## config.mk

```make
export PLATFORM = asap7
export DESIGN_NAME = stbq_handshake_tx_flat
export DESIGN_NICKNAME = d
export VERILOG_FILES = /design/src/rtl/stbq_handshake_tx_pkg.sv /design/src/rtl/stbq_handshake_tx_if.sv /design/src/rtl/stbq_handshake_tx_ff_sync.sv /design/src/rtl/stbq_handshake_tx.sv /design/src/flat_wrapper.sv
export SDC_FILE = /design/constraint.sdc
export NUM_CORES = 1
export LEC_CHECK = 0
export ABC_AREA = 1
export ABC_CLOCK_PERIOD_IN_PS = 530
export BUFFER_PORTS_ARGS = -buffer_cell BUFx4_ASAP7_75t_R
export CORE_AREA = 2 2 6.1 6.3
export CORNER = BC
export DETAILED_ROUTE_END_ITERATION = 7
export DIE_AREA = 0 0 8.1 8.3
export GPL_TIMING_DRIVEN = 0
export HOLD_SLACK_MARGIN = 3.0
export PLACE_DENSITY = 0.72
export SYNTH_ARGS = -nofsm -noshare
export SYNTH_HDL_FRONTEND = slang
export SYNTH_HIERARCHICAL = 1
export SYNTH_MINIMUM_KEEP_SIZE = 0
export SYNTH_SLANG_ARGS = --single-unit
```

## constraint.sdc

```tcl
# times in ps, capacitances in fF
create_clock -name i_clk -period 530 [get_ports i_clk]
set_clock_uncertainty 20 [all_clocks]
set_input_delay 0 -clock i_clk [delete_from_list [all_inputs] [get_ports i_clk]]
set_output_delay 0 -clock i_clk [all_outputs]
set_load 10 [all_outputs]
```

## src/rtl/stbq_handshake_tx_pkg.sv

```systemverilog
// Shared types for the strobe-crossing transmitter: FSM state encoding.
package stbq_handshake_tx_pkg;

    typedef enum logic [1:0] {
        ST_IDLE    = 2'd0,
        ST_REQ     = 2'd1,
        ST_RELEASE = 2'd2
    } tx_state_e;

endpackage

```

## src/rtl/stbq_handshake_tx_if.sv

```systemverilog
// Handshake/bus bundle between the strobe-crossing transmitter and its environment.
interface stbq_handshake_tx_if #(
    parameter int LGCOUNT = 4
);
    logic               i_stb;
    logic               i_clr_overflow;
    logic               i_ack;
    logic               o_req;
    logic               o_done;
    logic [LGCOUNT-1:0] o_pending;
    logic               o_overflow;

    // master: the transmitter itself; slave: whoever feeds strobes and returns ack
    modport master (
        input  i_stb, i_clr_overflow, i_ack,
        output o_req, o_done, o_pending, o_overflow
    );
    modport slave (
        output i_stb, i_clr_overflow, i_ack,
        input  o_req, o_done, o_pending, o_overflow
    );
endinterface

```

## src/rtl/stbq_handshake_tx_ff_sync.sv

```systemverilog
// Multi-flop level synchronizer, cleared by async reset; reusable on either side.
module ff_sync #(
    parameter int NFF = 2
) (
    input  logic i_clk,
    input  logic i_areset_n,
    input  logic i_d,
    output logic o_q
);
    logic [NFF-1:0] sync_q;

    always_ff @(posedge i_clk or negedge i_areset_n) begin
        if (!i_areset_n) sync_q <= '0;
        else             sync_q <= {sync_q[NFF-2:0], i_d};
    end

    assign o_q = sync_q[NFF-1];
endmodule

```

## src/rtl/stbq_handshake_tx.sv

```systemverilog
// Source side of a four-phase req/ack strobe crossing: counts strobes locally and
// delivers them one per req/ack round trip.
module stbq_handshake_tx
    import stbq_handshake_tx_pkg::*;
#(
    parameter int NFF     = 2,
    parameter int LGCOUNT = 4
) (
    input logic                  i_clk,
    input logic                  i_areset_n,
    stbq_handshake_tx_if.master  bus
);
    localparam logic [LGCOUNT-1:0] CNT_MAX = '1;

    tx_state_e          state_q, state_d;
    logic               req_q, req_d;
    logic               done_q, done_d;
    logic               ovf_q, ovf_d;
    logic [LGCOUNT-1:0] pend_q, pend_d;
    logic               ack_s;
    logic               dec, accept, drop;

    ff_sync #(.NFF(NFF)) u_ack_sync (
        .i_clk      (i_clk),
        .i_areset_n (i_areset_n),
        .i_d        (bus.i_ack),
        .o_q        (ack_s)
    );

    // IDLE also holds off while ack_s is high, so req never rises into a stale ack
    always_comb begin
        state_d = state_q;
        dec     = 1'b0;
        case (state_q)
            ST_IDLE:    if (pend_q != '0 && !ack_s) state_d = ST_REQ;
            ST_REQ:     if (ack_s) begin
                            state_d = ST_RELEASE;
                            dec     = 1'b1;
                        end
            ST_RELEASE: if (!ack_s) state_d = ST_IDLE;
            default:    state_d = ST_IDLE;
        endcase
        req_d  = (state_d == ST_REQ);
        done_d = dec;
    end

    // At full count a strobe still fits if an event leaves in the same cycle
    always_comb begin
        accept = bus.i_stb && ((pend_q != CNT_MAX) || dec);
        drop   = bus.i_stb && !accept;
        pend_d = pend_q + LGCOUNT'(accept) - LGCOUNT'(dec);
        ovf_d  = ovf_q;
        if (drop)                    ovf_d = 1'b1;
        else if (bus.i_clr_overflow) ovf_d = 1'b0;
    end

    always_ff @(posedge i_clk or negedge i_areset_n) begin
        if (!i_areset_n) begin
            state_q <= ST_IDLE;
            req_q   <= 1'b0;
            done_q  <= 1'b0;
            ovf_q   <= 1'b0;
            pend_q  <= '0;
        end else begin
            state_q <= state_d;
            req_q   <= req_d;
            done_q  <= done_d;
            ovf_q   <= ovf_d;
            pend_q  <= pend_d;
        end
    end

    assign bus.o_req      = req_q;
    assign bus.o_done     = done_q;
    assign bus.o_pending  = pend_q;
    assign bus.o_overflow = ovf_q;
endmodule

```

## src/flat_wrapper.sv

```systemverilog
// flat-port wrapper written by rule: the top's interface ports become plain ports
module stbq_handshake_tx_flat import stbq_handshake_tx_pkg::*;
#(
    parameter int NFF     = 2,
    parameter int LGCOUNT = 4
)
  (i_clk, i_areset_n, bus_i_stb, bus_i_clr_overflow, bus_i_ack, bus_o_req, bus_o_done, bus_o_pending, bus_o_overflow);
  stbq_handshake_tx_if #(.LGCOUNT(LGCOUNT)) bus_i ();
  input logic i_clk;
  input logic i_areset_n;
  input wire logic [$bits(bus_i.i_stb)-1:0] bus_i_stb;
  input wire logic [$bits(bus_i.i_clr_overflow)-1:0] bus_i_clr_overflow;
  input wire logic [$bits(bus_i.i_ack)-1:0] bus_i_ack;
  output wire logic [$bits(bus_i.o_req)-1:0] bus_o_req;
  output wire logic [$bits(bus_i.o_done)-1:0] bus_o_done;
  output wire logic [$bits(bus_i.o_pending)-1:0] bus_o_pending;
  output wire logic [$bits(bus_i.o_overflow)-1:0] bus_o_overflow;
  assign bus_i.i_stb = bus_i_stb;
  assign bus_i.i_clr_overflow = bus_i_clr_overflow;
  assign bus_i.i_ack = bus_i_ack;
  assign bus_o_req = bus_i.o_req;
  assign bus_o_done = bus_i.o_done;
  assign bus_o_pending = bus_i.o_pending;
  assign bus_o_overflow = bus_i.o_overflow;
  stbq_handshake_tx #(.NFF(NFF), .LGCOUNT(LGCOUNT)) u_core (.i_clk(i_clk), .i_areset_n(i_areset_n), .bus(bus_i));
endmodule
```

* After elaboration in Yosys (flattened, before gate mapping) *
Cells that the tools add are included.

word-level totals
  output and inout bits = 7
  word-level logic and storage cells = 29
  memory bits (writable) = 0
  memories = 0
  flip-flop bits (word level) = 11
  latch bits = 0
  bits in read-only memories = 0
  input port bits = 5

cells by class
  muxes and demuxes = 8
  shift operators = 0
  bitwise gates (word level) = 0
  $lt $le $gt $ge = 0
  reductions and logical operators = 9
  div/mod/pow operators = 0
  multipliers = 0
  equal/unequal tests = 4
  $add $sub $neg = 2

operator list
  cell                                                                   number
  2-bit two-way mux                                                      3
  2-bit one-hot mux with 3 select lines                                  1
  4-bit by 1-bit adder with 4-bit output                                 1
  2-bit by 1-bit equality test with 1-bit output, second input constant  2
  1-bit two-way mux                                                      4
  4-bit inequality test, second input constant                           1
  4-bit nonzero test                                                     1
  4-bit by 1-bit subtractor with 4-bit output                            1
  1-bit logical AND                                                      3
  2-bit equality test, second input constant                             1
  1-bit zero test                                                        2
  2-bit zero test                                                        1
  2-bit nonzero test                                                     1
  1-bit logical OR                                                       1

* Depth between registers and ports, before layout *
Gate-level depths: netlist (run 1).

  depth after elaboration = 7
  mapped depth = 7
  depth with buffers taken out = 7

* Modules after synthesis *
The synthesis (run 1) kept the hierarchy.

by module, submodules not included
  module             cells each  times used  area each (um^2)  sequential area each (um^2)
  stbq_handshake_tx  48          1           6.984             3.033
  ff_sync            5           1           0.948             0.758

* Worst setup path after synthesis (run 1) *
No wires, ideal clock.

  kind = reg-to-reg
  start = register u_core/bus.o_req (netlist name)
  end = register u_core.pend_q[2] (netlist: u_core/bus.o_pending[2])
  stages on the path, launching flop included = 7
  setup time = 14.7 ps
  period minus slack after synthesis = 204.7 ps
  slack = 325.3 ps
  data required time = 495.3 ps
  path buffers = 0
  arrival time = 170.0 ps
  cells stage by stage = DFFASRHQNx1 INVx5 NAND3x2 NOR2x2 OAI21x1 FAx1 XOR2x2

RTL lines
  item                    line                     RTL
  end signal: assignment  stbq_handshake_tx.sv:69  pend_q <= pend_d;
  end: declaration        stbq_handshake_tx.sv:19  logic [LGCOUNT-1:0] pend_q, pend_d;

* Final worst setup path (run 1) *
  start = register u_core.state_q[1]
  end = register u_core.pend_q[2] (netlist: u_core/bus.o_pending[2])

on the way
  cells in the longest elaborated chain, start to end = 6

ends and longest elaborated chain
  item                                                line                     RTL
  start: declaration                                  stbq_handshake_tx.sv:15  tx_state_e state_q, state_d;
  start signal: assignment                            stbq_handshake_tx.sv:65  state_q <= state_d;
  2-bit by 1-bit equality test with 1-bit output (*)  stbq_handshake_tx.sv:34  case (state_q)
  1-bit two-way mux (*)                               stbq_handshake_tx.sv:34
  1-bit logical OR                                    stbq_handshake_tx.sv:49  accept = bus.i_stb && ((pend_q != CNT_MAX) || dec);
  1-bit logical AND                                   stbq_handshake_tx.sv:49
  4-bit by 1-bit adder with 4-bit output              stbq_handshake_tx.sv:51  pend_d = pend_q + LGCOUNT'(accept) - LGCOUNT'(dec);
  4-bit by 1-bit subtractor with 4-bit output (*)     stbq_handshake_tx.sv:51
  via u_core.pend_d[2]                                stbq_handshake_tx.sv:19

The timed path passes the listed nets; every way through them passes the cells marked *.
A chain may end at the register's enable or synchronous reset.

==> out/qor.yml, run 1 <==
status: "complete, no violations"
vias: 555
final.fill_count: 88
finalHoldViolCount: 0
cpPeakStageDelay_ps: 59
yosysWarnings: 34
totalWireLength_um: 135
remaining_drc_errors: 0
post_cts.repair.setup_buffers: 0
cts-resized-gates: 0
die_area_um2: 67.2
initial_core_util_pct: 49.0
cp.buffers_inverters: 0
max-clock-path-buffers: 2
clkSlewWorstSetupHoldPaths_ps: 15
synth_top_area_cell: "DFFASRHQNx1"
nNetsFinal: 99
fin_crit_ps: 204
grt.total_usage_pct: 2.91
crit_required_ps: 527
yosysSeqAreaShare_pct: 47.8
hold_buffers: 16
fp-row-count: 15
ys_types: 20
register_area_um2: 3.79
multi_input_area_um2: 3.37
crit_fanout: 4
fmax_ghz: 4.91
cp_top_family: "flip-flops"
path_cells: "NAND2x1, OAI21x1, NOR2x1, OAI21x1, FAx1, XOR2x2"
drive_above_1_share_pct: 45.7
power_density_nw_per_um2: 15200
wl_per_cell_um: 1.11
drtIter0Drc: 7
critPathSlowestCell: "DFFASRHQNx1"
worstHoldStart: "bus_i_stb"
clock_latency_ps: 30
drt_pre_antenna_iters: 2
cts_sinks: 10
boundaryPins: 12
leakage_nw: 5.68
synth_area_um2: 7.93
syn_area_per_cell_um2: 0.150
final_util_pct: 73.2
finalSetupViolations: 0
path_class: "flop to flop"
cts_buffers: 3
layout_setup_ws_ps: 326
arrival_ps: 200
postLayoutCellArea_um2: 11.8
timing.rr.start: "u_core/state_q[1]$_DFF_PN0_"
finalSetupTns_ps: 0
maxSlewViolCount: 0
worst_pin_slew_ps: 46.4
grt_max_degree: 11
area_growth_pct: 49.3
via_per_inst: 4.55
drv_cap: 0
grt_pass1_vias: 560
period_share_pct: 38.4
n_antenna_cell: 0
grt_pass1_wl_um: 240
ant_nets: 0
synth.top_cell.area_share_pct: 47.8
core_area_um2: 16.2
place_area_um2: 10.3
cts_root_buf: "BUFx2"
grt_overflow: 0
netlist_instances: 53
dp_cells: 102
gp_congestion: 0.500
port_buffers: 11
die_height_um: 8.30
hp-class: "primary input to flop"
rsz0062_at_grt: "false"
cp_common_cell: "OAI21x1"
cts_tree: "built"
ys_ff_latch: 10
yosys-top-cells-area: "DFFASRHQNx1 (48%), NOR2x1 (7.7%), XOR2x2 (6.1%)"
fin_cells: 122
place_ws_ps: 329
slew_headroom_pct: 85.5
hpwl_um: 108
irDropWorstVdd_uv: 3270
end_kind: "flop"
die_w_um: 8.10
crit_path_start: "u_core/state_q[1]$_DFF_PN0_"
critPathLaunchType: "flop"
cts.htree.levels: 1
## layer usage
layer / GRT usage, % / wire length, um / up-vias
M5: 1.80 / 7 / 0
M4: 2.04 / 17 / 8
M2: 5.22 / 44 / 296
M1: - / - / 222
M7: 0 / 0 / -
M6: 0 / 0 / 0
M3: 5.34 / 66 / 29
## where the power goes
| group | internal [mW] | switching, mW | total [mW] |
|---|---|---|---|
| registers | 0.0383 | 0.0111 | 0.0494 |
| clock network | 0.0160 | 0.0104 | 0.0264 |
| logic | 0.0461 | 0.0578 | 0.104 |
## worst paths after layout
| kind | endpoint | slack (ps) | depth (start not counted) |
|---|---|---|---|
| min | u_core/bus.o_pending[1]$_DFF_PN0_ | 8 | 6 |
| max reg2reg | u_core/bus.o_pending[2]$_DFF_PN0_ | 326 | 6 |
| min in group asynchronous | u_core/state_q[1]$_DFF_PN0_ | 10 | 6 |
| min reg2reg | u_core/u_ack_sync/sync_q[1]$_DFF_PN0_ | 16 | 1 |
| max in group asynchronous | u_core/bus.o_pending[1]$_DFF_PN0_ | 468 | 6 |
| max | u_core/bus.o_pending[2]$_DFF_PN0_ | 326 | 6 |
## placed cells by master (no fill, tap or decap)
cell | netlist | layout
AND2x2 | 1 | 1
XNOR2x2 | 1 | 1
BUFx4 | 0 | 11
NAND3x2 | 1 | 1
BUFx8 | 0 | 1
OAI21x1 | 3 | 3
NOR2x1 | 7 | 7
XOR2x2 | 3 | 3
NOR2x2 | 1 | 1
NOR3x1 | 1 | 1
NAND2x1 | 3 | 3
FAx1 | 1 | 1
OR4x2 | 1 | 1
AO32x1 | 1 | 1
AND3x1 | 1 | 1
INVx3 | 2 | 2
AOI21x1 | 1 | 1
TIEHIx1 | 2 | 10
DFFASRHQNx1 | 10 | 10
INVx5 | 1 | 1
AO21x1 | 2 | 2
INVx1 | 10 | 10
BUFx2 | 0 | 19
## cell families after synthesis
logic type      count (synthesis)  synth area share (%)
xor+xnor                        4                  8.09
buf+inv                        13                  8.64
simple gates                   16                  22.2
other cells                     2                  1.10
fa+ha+maj                       1                  2.57
flops                          10                  47.8
compound gates                  7                  9.56
## synthesized netlist by cell type, drive strengths merged
cell type and n:
AND2 1, NAND2 3, FA 1, AO21 2
INV 13, TIEHI 2, XNOR2 1, DFFASRHQN 10
OAI21 3, OR4 1, NOR2 8, AO32 1
NAND3 1, XOR2 3, AOI21 1, AND3 1
NOR3 1
## sequential cells by signal, summed over array words and instances, names as in the netlist
name and flops:
u_core/bus.o_pending 4, u_core/u_ack_sync/sync_q 2, u_core/bus.o_done 1, u_core/state_q 1, u_core/bus.o_overflow 1, u_core/bus.o_req 1
## per-stage QoR
step                power (mW)  hold slack [ps]
global route             0.185             9.10
floorplan                0.131            -36.9
detailed placement       0.152            -13.7
CTS                      0.181             7.77
global placement         0.151            -13.7
finish                   0.180             7.75
## worst min-delay path, stage by stage
cell     delay, ps
BUFx2           10
BUFx4           19
OAI21x1          6
NOR2x1           9
OAI21x1         14
FAx1            11
## final cells by class
class / count / share of cell area, %
tie cells: 10 / 3.69
repair buffers: 27 / 19.3
inverters: 13 / 5.79
multi-input cells: 28 / 28.4
flip-flops and latches: 10 / 32.0
clock buffers: 4 / 3.33
well taps: 30 / 7.39
No activity file was read; power rests on OpenSTA's default activity.
==> run 2, diff against run 1 <==
ABC_CLOCK_PERIOD_IN_PS = 180   (was 530)
CORE_AREA = unset   (was 2 2 6.1 6.3)
CORE_MARGIN = 2   (was unset)
CORE_UTILIZATION = 47   (was unset)
DIE_AREA = unset   (was 0 0 8.1 8.3)
PLACE_DENSITY = 0.73   (was 0.72)
clock period = 180 ps   (was 530 ps; I/O delays follow)
==> out/qor.yml, run 2 (synthesized netlist as in run 1, its figures left out) <==
final_cell_mix: "BUFx2 (19), BUFx3 (12), BUFx4 (11)"
cts.htree.levels: 1
remaining_drc_errors: 0
power_density_nw_per_um2: 44200
final_common_cell: "BUFx2"
maxSlewViolCount: 0
leakage_nw: 6.88
fin_crit_ps: 191
n_antenna_cell: 0
path_cells: "BUFx3, OAI21x1, NOR2x1, OAI21x1, BUFx3, OAI21x1, XOR2x2"
whs_ps: 6.83
fmax_ghz: 5.23
clock_latency_ps: 29
finalSetupViolations: 2
crit_required_ps: 176
cp_common_cell: "OAI21x1"
total_power_mw: 0.576
totalWireLength_um: 163
grt_pass1_wl_um: 270
drt_pre_antenna_iters: 2
crit_fanout: 2
end_kind: "flop"
boundaryPins: 12
finalHoldViolCount: 0
worst_pin_slew_ps: 35.6
drv_cap: 0
clkSlewWorstSetupHoldPaths_ps: 15
grt_overflow: 0
via_per_inst: 4.65
place_ws_ps: -21.3
wl_per_cell_um: 1.23
cts_buffers: 3
failed_checks: "negative setup slack"
fp-row-count: 14
initial_core_util_pct: 51.8
cpPeakStageDelay_ps: 54
critPathLaunchType: "flop"
period_share_pct: 106
vias: 619
rsz0062_at_grt: "true"
nNetsFinal: 112
max-clock-path-buffers: 2
layout_setup_ws_ps: -11.3
cts_tree: "built"
grt_pass1_vias: 626
status: "complete, but fails checks"
core_area_um2: 15.3
drive_above_1_share_pct: 53.3
gp_congestion: 0.495
hp-class: "primary input to flop"
slew_headroom_pct: 88.9
port_buffers: 11
grt_max_degree: 11
critPathSlowestCell: "DFFASRHQNx1"
drtIter0Drc: 26
hpwl_um: 100
area_growth_pct: 64.3
grt.total_usage_pct: 3.21
die_height_um: 8.11
arrival_ps: 187
path_class: "flop to flop"
largest_reg_flops: 4
die_w_um: 8.11
die_area_um2: 65.7
cts_sinks: 10
ant_nets: 0
irDropWorstVdd_uv: 9160
cts_root_buf: "BUFx2"
-- run 2: cell count changes in the layout (fill, tap and decap cells not counted), sizes merged --
| cell | before | now |
|---|---|---|
| BUF | 31 | 44 |
-- run 2: report_power, final --
group / total, mW / internal [mW] / switching (mW)
combinational: 0.358 / 0.170 / 0.188
clock: 0.0771 / 0.0471 / 0.0299
sequential: 0.141 / 0.113 / 0.0282
-- run 2: critical path: cells and delay by family, from the launching register on --
family,cells,cell delay [ps]
compound gates,3,32
buf+inv,2,37
simple gates,1,11
xor+xnor,1,24
flops,1,54
-- run 2: cell type report --
type                    count  area, um2
multi-input cells          28       3.43
tie cells                  10      0.437
fillers                    60       2.27
flip-flops and latches     10       3.79
clock buffers               4      0.394
well taps                  28      0.816
repair buffers             40       3.48
inverters                  13      0.685
-- run 2: worst paths after layout --
check                      slack, ps  cells after the start                                    end                             startpoint
setup / recovery                 -11                      7      u_core/bus.o_pending[3]$_DFF_PN0_             u_core/bus.o_req$_DFF_PN0_
hold / removal                     7                      6      u_core/bus.o_pending[1]$_DFF_PN0_                              bus_i_stb
setup reg to reg                 -11                      7      u_core/bus.o_pending[3]$_DFF_PN0_             u_core/bus.o_req$_DFF_PN0_
hold reg to reg                   16                      1  u_core/u_ack_sync/sync_q[1]$_DFF_PN0_  u_core/u_ack_sync/sync_q[0]$_DFF_PN0_
max in group asynchronous        117                      6      u_core/bus.o_pending[2]$_DFF_PN0_                             i_areset_n
min in group asynchronous         11                      6      u_core/bus.o_pending[0]$_DFF_PN0_                             i_areset_n
-- run 2: per-layer routing --
layer | wire length [um] | up-vias | GRT usage (%)
M3 | 85 | 32 | 6.86
M5 | 4 | 0 | 0.933
M1 | - | 248 | -
M7 | 0 | - | 0
M2 | 57 | 331 | 6.01
M6 | 0 | 0 | 0
M4 | 15 | 8 | 1.72
-- run 2: per-stage QoR --
stage / TNS, ps / instance area [um2] / std cells / util (%)
after floorplan: -49.9 / 8.28 / 61 / -
after global placement: -38.8 / 10.2 / 100 / 66.8
after detailed placement: -40.6 / 10.2 / 100 / 66.8
after CTS: -24.9 / 12.6 / 129 / 82.5
after global routing: -36.4 / 13.0 / 133 / 85.1
final: -21.3 / 13.0 / 133 / 85.1
-- run 2: timing repair --
action | CTS | global route
hold buffers | 16 | 0
setup buffers | 9 | 5
gates resized for setup | 1 | 0
hold endpoints to repair | 14 | 0
endpoints found under the setup margin | 3 | 4
pin swaps | 8 | 9
==> run 3, diff against run 2 <==
CORE_AREA = 2 2 6.1 6.3   (was unset)
CORE_MARGIN = unset   (was 2)
CORE_UTILIZATION = unset   (was 47)
CTS_BUF_LIST = BUFx4_ASAP7_75t_R BUFx8_ASAP7_75t_R   (was unset)
DIE_AREA = 0 0 8.1 8.3   (was unset)
PLACE_DENSITY = 0.75   (was 0.73)
==> out/qor.yml, run 3 (synthesized netlist as in run 1, its figures left out) <==
port_buffers: 11
layout_setup_ws_ps: -17.1
fp-row-count: 15
boundaryPins: 12
cts_sinks: 10
finalHoldViolCount: 0
cts.htree.levels: 1
power_density_nw_per_um2: 44100
n_antenna_cell: 0
wl_per_cell_um: 1.29
cts_buffers: 3
wl_m4_um: 13
gp_congestion: 0.515
die_w_um: 8.10
drv_cap: 0
grt_max_degree: 11
grt_pass1_wl_um: 260
total_power_mw: 0.589
crit_required_ps: 182
path_class: "flop to flop"
maxSlewViolCount: 0
drt_pre_antenna_iters: 2
failed_checks: "negative setup slack"
place_area_um2: 10.3
clock_latency_ps: 36
grt_overflow: 0
grt.total_usage_pct: 3.17
critPathSlowestCell: "DFFASRHQNx1"
final_cell_mix: "BUFx2 (16), BUFx4 (14), BUFx3 (14)"
dr.max_layer_used: "M5"
end_kind: "flop"
postLayoutCellArea_um2: 13.4
vias: 617
hpwl_um: 108
crit_fanout: 3
rsz0062_at_grt: "true"
fmax_ghz: 5.07
critPathLaunchType: "flop"
largest_reg_flops: 4
fin_crit_ps: 197
hp-class: "primary input to async pin"
cp.buffers_inverters: 0
cpPeakStageDelay_ps: 56
cp_common_cell: "OAI21x1"
finalSetupTns_ps: -35.2
arrival_ps: 199
drtIter0Drc: 1
wl_m3_um: 95
finalSetupViolations: 4
worst_pin_slew_ps: 42.5
die_height_um: 8.30
wl_m2_um: 59
final.fill_count: 72
max-clock-path-buffers: 2
remaining_drc_errors: 0
status: "complete, but fails checks"
place_ws_ps: -20.3
die_area_um2: 67.2
area_growth_pct: 68.4
ant_nets: 0
irDropWorstVdd_uv: 9230
drive_above_1_share_pct: 54.2
initial_core_util_pct: 49.0
totalWireLength_um: 177
final_common_cell: "BUFx2"
nNetsFinal: 114
whs_ps: 5.95
cts_root_buf: "BUFx4"
cts_tree: "built"
period_share_pct: 110
leakage_nw: 7.11
clkSlewWorstSetupHoldPaths_ps: 12
slew_headroom_pct: 86.7
cp_top_family: "flip-flops"
core_area_um2: 16.2
path_cells: "NAND2x1, OAI21x1, NOR2x1, OAI21x1, FAx1, XOR2x2"
via_per_inst: 4.50
grt_pass1_vias: 577
==> run 3: changes by cell type in the layout (fill, tap and decap cells not counted) <==
| cell | change |
|---|---|
| BUFx3 | +2 |
| BUFx4 | +3 |
| BUFx2 | -3 |
==> run 3: worst paths after layout <==
check / start / endpoint / slack, ps / cells past startpoint
worst max-delay path: u_core/state_q[1]$_DFF_PN0_ / u_core/bus.o_pending[2]$_DFF_PN0_ / -17 / 6
worst min-delay path: i_areset_n / u_core/state_q[1]$_DFF_PN0_ / 6 / 6
worst max register to register: u_core/state_q[1]$_DFF_PN0_ / u_core/bus.o_pending[2]$_DFF_PN0_ / -17 / 6
worst min register to register: u_core/u_ack_sync/sync_q[0]$_DFF_PN0_ / u_core/u_ack_sync/sync_q[1]$_DFF_PN0_ / 15 / 1
max in group asynchronous: i_areset_n / u_core/bus.o_pending[1]$_DFF_PN0_ / 122 / 6
min in group i_clk: bus_i_stb / u_core/bus.o_pending[1]$_DFF_PN0_ / 6 / 6
==> run 3: worst reg2reg max path: stages (launching register included) <==
cell,delay (ps)
DFFASRHQNx1,56
NAND2x1,23
OAI21x1,11
NOR2x1,12
OAI21x1,13
FAx1,20
XOR2x2,28
==> run 3: per-layer routing <==
metal	track usage, %	up-vias
M6	0	0
M7	0	-
M4	1.74	6
M3	6.31	22
M2	5.65	337
M5	1.87	0
M1	-	252
==> run 3: final cells by class <==
| cell class | count | area [um2] | area share, % |
|---|---|---|---|
| Sequential cell | 10 | 3.79 | 28.4 |
| Timing Repair Buffer | 42 | 3.66 | 27.4 |
| Multi-Input combinational cell | 28 | 3.43 | 25.7 |
| Tap cell | 30 | 0.875 | 6.55 |
| Inverter | 13 | 0.685 | 5.13 |
| Clock buffer | 4 | 0.481 | 3.60 |
| Tie cell | 10 | 0.437 | 3.28 |
==> run 3: per-stage QoR <==
stage | instances | utilization (%)
after floorplan | 61 | -
after global placement | 102 | 63.5
after detailed placement | 102 | 63.5
after CTS | 129 | 78.2
after global routing | 137 | 82.5
final | 137 | 82.5
==> run 3: power breakdown <==
part	switching [mW]	internal [mW]
logic	0.185	0.165
registers	0.0299	0.113
clock network	0.0306	0.0644
==> run 3: timing repair <==
action / in CTS / in global routing
endpoints found under the setup margin: 3 / 4
setup buffers: 7 / 8
pin swaps: 11 / 6
resized for setup: 1 / 0
endpoints found under the hold margin: 15 / 0
hold buffers: 16 / 0
